**config.mk**
```make
export PLATFORM = asap7
export DESIGN_NAME = uart_packet_tx
export DESIGN_NICKNAME = d
export VERILOG_FILES = /design/src/rtl/uart_packet_tx.sv
export SDC_FILE = /design/constraint.sdc
export NUM_CORES = 1
export LEC_CHECK = 0
export ABC_CLOCK_PERIOD_IN_PS = 480
export BUFFER_PORTS_ARGS = -buffer_cell BUFx2_ASAP7_75t_R
export CAP_MARGIN = 20
export CORE_AREA = 1 1 19.1 10.3
export CORNER = TC
export DETAILED_ROUTE_END_ITERATION = 6
export DIE_AREA = 0 0 20.1 11.3
export GPL_ROUTABILITY_DRIVEN = 0
export PLACE_DENSITY = 0.85
export SLEW_MARGIN = 10
export SYNTH_ARGS = -nofsm -noshare
export SYNTH_HDL_FRONTEND = slang
export SYNTH_SLANG_ARGS = --single-unit
```
**constraint.sdc**
```tcl
# times in ps, capacitances in fF
create_clock -name clk -period 480 [get_ports clk]
set_input_delay 120 -clock clk [delete_from_list [all_inputs] [get_ports clk]]
set_output_delay 120 -clock clk [all_outputs]
set_load 2 [all_outputs]
```
**src/rtl/uart_packet_tx.sv**
```systemverilog
// rtl/uart_packet_tx.sv - multi-byte UART packet transmitter with parity, stop bits, gap and abort
module uart_packet_tx #(
  parameter int CLKS_PER_BIT = 5208,
  parameter int MAX_BYTES    = 11,
  parameter int PARITY_EN    = 0,
  parameter int PARITY_ODD   = 0,
  parameter int STOP_BITS    = 1,
  parameter int GAP_BITS     = 0
) (
  input  logic                             clk,
  input  logic                             reset_n,
  input  logic                             i_start,
  input  logic [MAX_BYTES*8-1:0]           i_packet,
  input  logic [$clog2(MAX_BYTES+1)-1:0]   i_len,
  input  logic                             i_abort,
  output logic                             o_tx_serial,
  output logic                             o_busy,
  output logic                             o_byte_done,
  output logic                             o_pkt_done,
  output logic                             o_err
);

  localparam int LEN_W = $clog2(MAX_BYTES + 1);
  localparam int TMR_W = $clog2(CLKS_PER_BIT);
  localparam int GAP_W = $clog2(GAP_BITS + 1) + 1;

  localparam logic [TMR_W-1:0] TMR_LAST  = TMR_W'(CLKS_PER_BIT - 1);
  // Done pulses are registered, so they are armed one cycle before the final stop-bit cycle.
  localparam logic [TMR_W-1:0] TMR_PRE   = TMR_W'(CLKS_PER_BIT - 2);
  localparam logic             STOP_LAST = 1'(STOP_BITS - 1);
  localparam logic [GAP_W-1:0] GAP_LAST  = GAP_W'((GAP_BITS > 0) ? GAP_BITS - 1 : 0);
  localparam logic [LEN_W-1:0] LEN_MAX   = LEN_W'(MAX_BYTES);

  localparam logic [2:0] S_IDLE   = 3'd0;
  localparam logic [2:0] S_START  = 3'd1;
  localparam logic [2:0] S_DATA   = 3'd2;
  localparam logic [2:0] S_PARITY = 3'd3;
  localparam logic [2:0] S_STOP   = 3'd4;
  localparam logic [2:0] S_GAP    = 3'd5;

  logic [2:0]             state;
  logic [TMR_W-1:0]       timer;
  logic [2:0]             bit_idx;
  logic [LEN_W-1:0]       byte_idx;
  logic [LEN_W-1:0]       len_q;
  logic                   stop_cnt;
  logic [GAP_W-1:0]       gap_cnt;
  logic [MAX_BYTES*8-1:0] pkt_q;

  logic [7:0] cur_byte;
  logic [2:0] next_bit;
  logic       last_byte;
  logic       parity_bit;
  logic       len_ok;
  logic       end_of_frame;

  assign cur_byte     = 8'(pkt_q >> {byte_idx, 3'b000});
  assign next_bit     = bit_idx + 3'd1;
  assign last_byte    = ((byte_idx + LEN_W'(1)) == len_q);
  assign parity_bit   = (^cur_byte) ^ (PARITY_ODD != 0);
  assign len_ok       = (i_len != '0) && (i_len <= LEN_MAX);
  assign end_of_frame = (state == S_STOP) && (stop_cnt == STOP_LAST) && (timer == TMR_PRE);

  // Packet sequencer: bit timer, bit/byte indices and all registered outputs.
  always_ff @(posedge clk or negedge reset_n) begin
    if (!reset_n) begin
      state       <= S_IDLE;
      timer       <= '0;
      bit_idx     <= '0;
      byte_idx    <= '0;
      len_q       <= '0;
      stop_cnt    <= 1'b0;
      gap_cnt     <= '0;
      pkt_q       <= '0;
      o_tx_serial <= 1'b1;
      o_busy      <= 1'b0;
      o_byte_done <= 1'b0;
      o_pkt_done  <= 1'b0;
      o_err       <= 1'b0;
    end else begin
      o_byte_done <= 1'b0;
      o_pkt_done  <= 1'b0;
      o_err       <= 1'b0;
      if (state != S_IDLE && i_abort) begin
        // Abort truncates the frame and suppresses done pulses.
        state       <= S_IDLE;
        timer       <= '0;
        o_tx_serial <= 1'b1;
        o_busy      <= 1'b0;
      end else if (state == S_IDLE) begin
        if (i_start) begin
          if (len_ok) begin
            pkt_q       <= i_packet;
            len_q       <= i_len;
            byte_idx    <= '0;
            bit_idx     <= '0;
            stop_cnt    <= 1'b0;
            gap_cnt     <= '0;
            timer       <= '0;
            state       <= S_START;
            o_tx_serial <= 1'b0;
            o_busy      <= 1'b1;
          end else begin
            o_err <= 1'b1;
          end
        end
      end else if (timer != TMR_LAST) begin
        timer <= timer + TMR_W'(1);
        if (end_of_frame) begin
          o_byte_done <= 1'b1;
          o_pkt_done  <= last_byte;
        end
      end else begin
        timer <= '0;
        case (state)
          S_START: begin
            state       <= S_DATA;
            bit_idx     <= '0;
            o_tx_serial <= cur_byte[0];
          end
          S_DATA: begin
            if (bit_idx == 3'd7) begin
              if (PARITY_EN != 0) begin
                state       <= S_PARITY;
                o_tx_serial <= parity_bit;
              end else begin
                state       <= S_STOP;
                stop_cnt    <= 1'b0;
                o_tx_serial <= 1'b1;
              end
            end else begin
              bit_idx     <= next_bit;
              o_tx_serial <= cur_byte[next_bit];
            end
          end
          S_PARITY: begin
            state       <= S_STOP;
            stop_cnt    <= 1'b0;
            o_tx_serial <= 1'b1;
          end
          S_STOP: begin
            if (stop_cnt != STOP_LAST) begin
              stop_cnt <= 1'b1;
            end else if (last_byte) begin
              state       <= S_IDLE;
              o_tx_serial <= 1'b1;
              o_busy      <= 1'b0;
            end else begin
              byte_idx <= byte_idx + LEN_W'(1);
              if (GAP_BITS > 0) begin
                state       <= S_GAP;
                gap_cnt     <= '0;
                o_tx_serial <= 1'b1;
              end else begin
                state       <= S_START;
                o_tx_serial <= 1'b0;
              end
            end
          end
          S_GAP: begin
            if (gap_cnt != GAP_LAST) begin
              gap_cnt <= gap_cnt + GAP_W'(1);
            end else begin
              state       <= S_START;
              o_tx_serial <= 1'b0;
            end
          end
          default: begin
            state       <= S_IDLE;
            o_tx_serial <= 1'b1;
            o_busy      <= 1'b0;
          end
        endcase
      end
    end
  end

endmodule

```
==> out/qor.txt, run 1 <==
status: finished, violations left
violated checks: max-slew violations
H-tree levels: 4
DIE AREA: 227 um2
Worst Skew: 5.37 ps
worst path required time: 542 ps
final hold slack: 55.5 ps
Avg Inst Size Synth: 0.145 um2
grt total ovfl: 0
Worst Path Arrival: 540 ps
CTS Root Cell: BUFx4
cts hold-fix bufs: 0
final WL: 1980 um
Final Non-Filler Cells: 926
CP max FO: 134
Post-Synthesis Cell Area: 93.3 um2
initial drt markers: 288
setup repair bufs after CTS: 0
Top FF cell, synth: DFFASRHQNx1
Tmin final: 478 ps
Max Slew Vio Count: 59
cell taking the most area after synthesis: DFFASRHQNx1
Inst Count DP: 896
setup TNS: 0 ps
Yosys cell types: 36
Max VDD drop: 4050 uV
share of cells above drive strength 1: 0.259
Setup CP Type: reg2reg
Core ar.: 166 um2
leakage power: 73.5 nW
clock-pin slew on the worst setup and hold paths: 14 ps
DRT Pass-1 Iters: 4
Worst Hold Class: in2async
post-DP HPWL: 1430 um
CP max-delay cell: DFFASRHQNx1
Max Cap Viol: 0
register area: 45.5 um2
Max Fclk: 2.09 GHz
PostCTS Resize Cnt: 0
clock sink count: 120
Port Buf Inserts: 100
Yosys top cell area share: 0.488
worst-skew pair later-pin latency: 84 ps
CTS max path bufs: 2
Warnings, synthesis: 1
pwr dens: 14,700 mW/mm2
CP startpoint kind: flop
Initial Util: 0.564
Area Growth Syn to Fin: 19.2%
Post-route DRC: 0
Synth area leaders: DFFASRHQNx1, AO21x1, NOR2x1, AND2x2, BUFx2
Max stage delay on crit path: 75 ps
#FFs+latches synth: 120
I/O pin count: 101
CP endpoint kind: flop
area occupied by multi-input gates: 43.1 um2
largest net degree at the start of global routing: 188
register area share after synthesis: 0.488
cells after synthesis: 642
Async SR Flop Fraction: 1.00
vias per cell: 7.31
Avg WL per Cell: 2.14 um
Hold Violations, Final: 0
detailed-route via count: 6,773
RSZ-0062 raised after global routing: no
final setup vio count: 0
All-Layer GR Usage: 0.110
CP Cell Sequence: BUFx3, AND3x1, AND4x1, BUFx24, BUFx24, OA21x2
TritonCTS clock tree: built
period utilization: 0.995
Routed Antenna Nets: 0
Most Frequent Cell on Critical Path: BUFx24
worst slew pin tran: 334 ps
vias in the first global route: 6,273
# nets final: 944
die width: 20.1 um
Fillers: 811
Ant. Diodes: 0
number of buffers created by CTS: 17
# rows: 34
Die H: 11.3 um
global-route wire length before repair: 3170 um
Slew HR: -0.0450
-- cells by family (layout without fill, tap and decap cells) --
kind of cell | Yosys count | after routing | synth area share
XOR/XNOR | 9 | 9 | 0.0155
AO/OA/AOI/OAI | 197 | 197 | 0.216
AND/OR/NAND/NOR | 237 | 237 | 0.230
buffers and inverters | 78 | 175 | 0.0503
flip-flops | 120 | 120 | 0.488
other | 1 | 120 | 0.000469
-- cell type report --
type / count / area share
repair buffers: 109 / 0.0806
multi-input cells: 443 / 0.387
clock inverters: 6 / 0.00419
clock buffers: 23 / 0.0396
flip-flops and latches: 120 / 0.409
tie cells: 120 / 0.0472
well taps: 68 / 0.0178
inverters: 37 / 0.0145
-- stage by stage --
stage               cell area, um2  worst slack (ps)  utilization  total power, mW
detailed placement             106              72.6        0.640             1.31
floorplan                     98.5               105            -             1.21
finish                         111              2.37        0.672             1.63
global route                   111              53.8        0.672             1.68
global placement               106              77.7        0.640             1.29
CTS                            111              74.5        0.669             1.62
-- critical path, delay by kind of cell, from the launching register on --
family                 cells  cell delay (ps)
AO/OA/AOI/OAI              1               58
buffers and inverters      3              118
flip-flops                 1               75
AND/OR/NAND/NOR            2               87
-- worst paths after layout --
kind	start	slack (ps)	depth (start not counted)	to
worst min-delay path	reset_n	56	1	pkt_q[79]
worst min register to register	timer[0]	62	1	timer[0]
worst max-delay path	state[2]	2	6	pkt_q[51]
min in group clk	i_packet[17]	57	2	pkt_q[17]
worst max register to register	state[2]	2	6	pkt_q[51]
max in group asynchronous	reset_n	307	2	len_q[0]
-- power breakdown --
group	switching [mW]	leakage (nW)	total, mW	internal, mW
clock	0.120	7.01	0.312	0.192
combinational	0.358	46.6	0.747	0.389
sequential	0.119	19.9	0.574	0.455
total	0.597	73.5	1.63	1.04
-- registers in the layout, indices dropped and copies added, names as in the netlist, 3 cells and up --
name	count
pkt_q	88
timer	13
byte_idx	4
len_q	4
bit_idx	3
state	3
-- placed cells by master, fill, tap and decap left out, drive strengths merged --
cell type and instances:
AO21 135, BUF 132, DFFASRHQN 120, TIEHI 120, NOR2 102, AND2 45, INV 43, NAND2 29
AND3 15, OR3 15, OA21 10, OAI21 10, AO221 10, AND4 9, OA211 9, OR4 7
XNOR2 5, OR2 5, AND5 4, AOI21 4, XOR2 4, OAI22 4, OR5 3, AO32 3
AOI22 3, NAND3 2, AO31 2, AOI221 2, OA31 2, NOR3 1, AO222 1, AO211 1
AO22 1
-- synthesized netlist by cell type, drive strengths merged, types with 3 or more instances --
library cell,number
AO21,135
DFFASRHQN,120
NOR2,102
AND2,45
BUF,41
INV,37
NAND2,29
AND3,15
OR3,15
AO221,10
OA21,10
OAI21,10
AND4,9
OA211,9
OR4,7
OR2,5
XNOR2,5
AND5,4
AOI21,4
OAI22,4
XOR2,4
AO32,3
AOI22,3
OR5,3
-- per-layer routing --
| layer | share of wire | routed length, um | up-vias | track usage |
|---|---|---|---|---|
| M7 | 0 | 0 | - | 0 |
| M6 | 0 | 0 | 0 | 0 |
| M5 | 0.028 | 56 | 0 | 0.0275 |
| M4 | 0.16 | 314 | 65 | 0.0431 |
| M3 | 0.43 | 859 | 539 | 0.192 |
| M2 | 0.38 | 748 | 3684 | 0.284 |
| M1 | - | - | 2485 | - |
Power figures use the tool's default switching activity.
==> run 2: changes to the inputs <==
--- a/config.mk
+++ b/config.mk
@@ -8,12 +8,13 @@
 export ABC_CLOCK_PERIOD_IN_PS = 480
 export BUFFER_PORTS_ARGS = -buffer_cell BUFx2_ASAP7_75t_R
 export CAP_MARGIN = 20
-export CORE_AREA = 1 1 19.1 10.3
+export CORE_AREA = 1 1 26.5 14
 export CORNER = TC
 export DETAILED_ROUTE_END_ITERATION = 6
-export DIE_AREA = 0 0 20.1 11.3
+export DIE_AREA = 0 0 27.5 15
 export GPL_ROUTABILITY_DRIVEN = 0
-export PLACE_DENSITY = 0.85
+export MAX_ROUTING_LAYER = M5
+export PLACE_DENSITY = 0.52
 export SLEW_MARGIN = 10
 export SYNTH_ARGS = -nofsm -noshare
 export SYNTH_HDL_FRONTEND = slang
==> run 2 against run 1 <==
Compared with the run above: the flow finishes with violations (max-slew violations, negative setup slack); final area up 3.1%; critical path depth down 1; hold slack better by 2.0 ps; clock-buffer cell count up 3; register-to-register slack worse by 19 ps; first-iteration DRC count down 31%; sequential share of layout area down 1.2 points; sequential power down 2%; highest routed layer unchanged; non-clock buffer count up 4.
==> out/qor.txt, run 2 (same netlist as run 1, synthesis figures left out) <==
leakage power: 76.6 nW
cts hold-fix bufs: 0
Setup CP Type: reg2reg
worst-skew pair later-pin latency: 80 ps
commonest non-fill, non-tap cell in the layout: AO21x1
CP endpoint kind: flop
DRT Pass-1 Iters: 4
largest net degree at the start of global routing: 188
CP max FO: 187
Area Growth Syn to Fin: 23.0%
placed cell area: 108 um2
Worst Path Arrival: 550 ps
initial drt markers: 200
die width: 27.5 um
setup repair bufs after CTS: 0
Critical R2R Launch: state[2]
DIE AREA: 413 um2
CTS Root Cell: BUFx8
Port Buf Inserts: 100
final setup margin: -16.5 ps
Die H: 15 um
share of cells above drive strength 1: 0.264
max FFs per register: 88
biggest regs: pkt_q x88, timer x13
period utilization: 1.03
# rows: 47
Slew HR: -0.685
pre-CTS setup slack: 73.7 ps
global-route wire length before repair: 3360 um
final WL: 2140 um
Top reg by flops: pkt_q
DRT M2 WL: 888 um
worst setup path start: state[2]
Hold Violations, Final: 0
clock sink count: 120
final hold slack: 57.5 ps
Inst Count DP: 951
post-DP HPWL: 1550 um
# nets final: 948
grt total ovfl: 0
worst slew pin tran: 539 ps
final instance area: 115 um2
Fillers: 1,588
setup TNS: -49.9 ps
Max Slew Vio Count: 157
detailed-route via count: 6,532
Worst Hold Class: in2async
M3 WL post-DR: 1010 um
Tmin final: 497 ps
final setup vio count: 12
Initial Util: 0.289
Worst Skew: 7.30 ps
TritonCTS clock tree: built
most frequent cells in the layout: AO21x1, DFFASRHQNx1, TIEHIx1
worst path required time: 534 ps
Core ar.: 323 um2
Post-route DRC: 0
CTS max path bufs: 2
M4 Routed Length: 131 um
clock-pin slew on the worst setup and hold paths: 12 ps
Ant. Diodes: 0
Max VDD drop: 4270 uV
Routed Antenna Nets: 0
violated checks: max-slew violations, negative setup slack
All-Layer GR Usage: 0.0842
Avg WL per Cell: 2.18 um
vias per cell: 6.65
number of buffers created by CTS: 17
Final Non-Filler Cells: 982
PostCTS Resize Cnt: 0
pwr dens: 15,300 mW/mm2
vias in the first global route: 6,292
Util after Layout: 0.356
status: finished, violations left
H-tree levels: 4
RSZ-0062 raised after global routing: no
Max Fclk: 2.01 GHz
total power: 1.76 mW
Max Cap Viol: 0
I/O pin count: 101
CP startpoint kind: flop
## run 2: cell count changes in the layout (fill, tap and decap cells not counted), sizes merged
cell and change:
INV -1, BUF +7
## run 2: layout make-up
| cell class | count | area [um2] | share of cell area |
|---|---|---|---|
| well taps | 118 | 3.44 | 0.0300 |
| clock inverters | 5 | 0.379 | 0.00330 |
| flip-flops and latches | 120 | 45.5 | 0.396 |
| multi-input cells | 443 | 43.1 | 0.375 |
| clock buffers | 26 | 6.69 | 0.0583 |
| tie cells | 120 | 5.25 | 0.0457 |
| inverters | 37 | 1.62 | 0.0141 |
| repair buffers | 113 | 8.79 | 0.0766 |
## run 2: path summary, 6_finish.rpt
| check | endpoint | slack [ps] | cells past startpoint |
|---|---|---|---|
| worst max-delay path | state[0] | -17 | 5 |
| max in group asynchronous | pkt_q[1] | 321 | 2 |
| min in group clk | timer[0] | 60 | 1 |
| worst max register to register | state[0] | -17 | 5 |
| worst min register to register | timer[0] | 60 | 1 |
| worst min-delay path | pkt_q[64] | 57 | 1 |
## run 2: report_power, final
part           switching (mW)  internal, mW
Sequential              0.108         0.456
Clock                   0.142         0.293
Combinational           0.363         0.396
## run 2: worst max-delay path: stages, from the launching register on
cell and delay, ps:
DFFASRHQNx1 63, BUFx3 36, AND3x1 37, AND4x1 47, BUFx24 37, AO221x1 78
## run 2: metal layers
| layer | up-vias | share of wire | track usage |
|---|---|---|---|
| M3 | 288 | 0.47 | 0.123 |
| M2 | 3638 | 0.42 | 0.147 |
| M1 | 2495 | - | - |
| M4 | 111 | 0.061 | 0.0215 |
| M5 | 0 | 0.050 | 0.0268 |
| M7 | - | 0 | - |
| M6 | 0 | 0 | - |
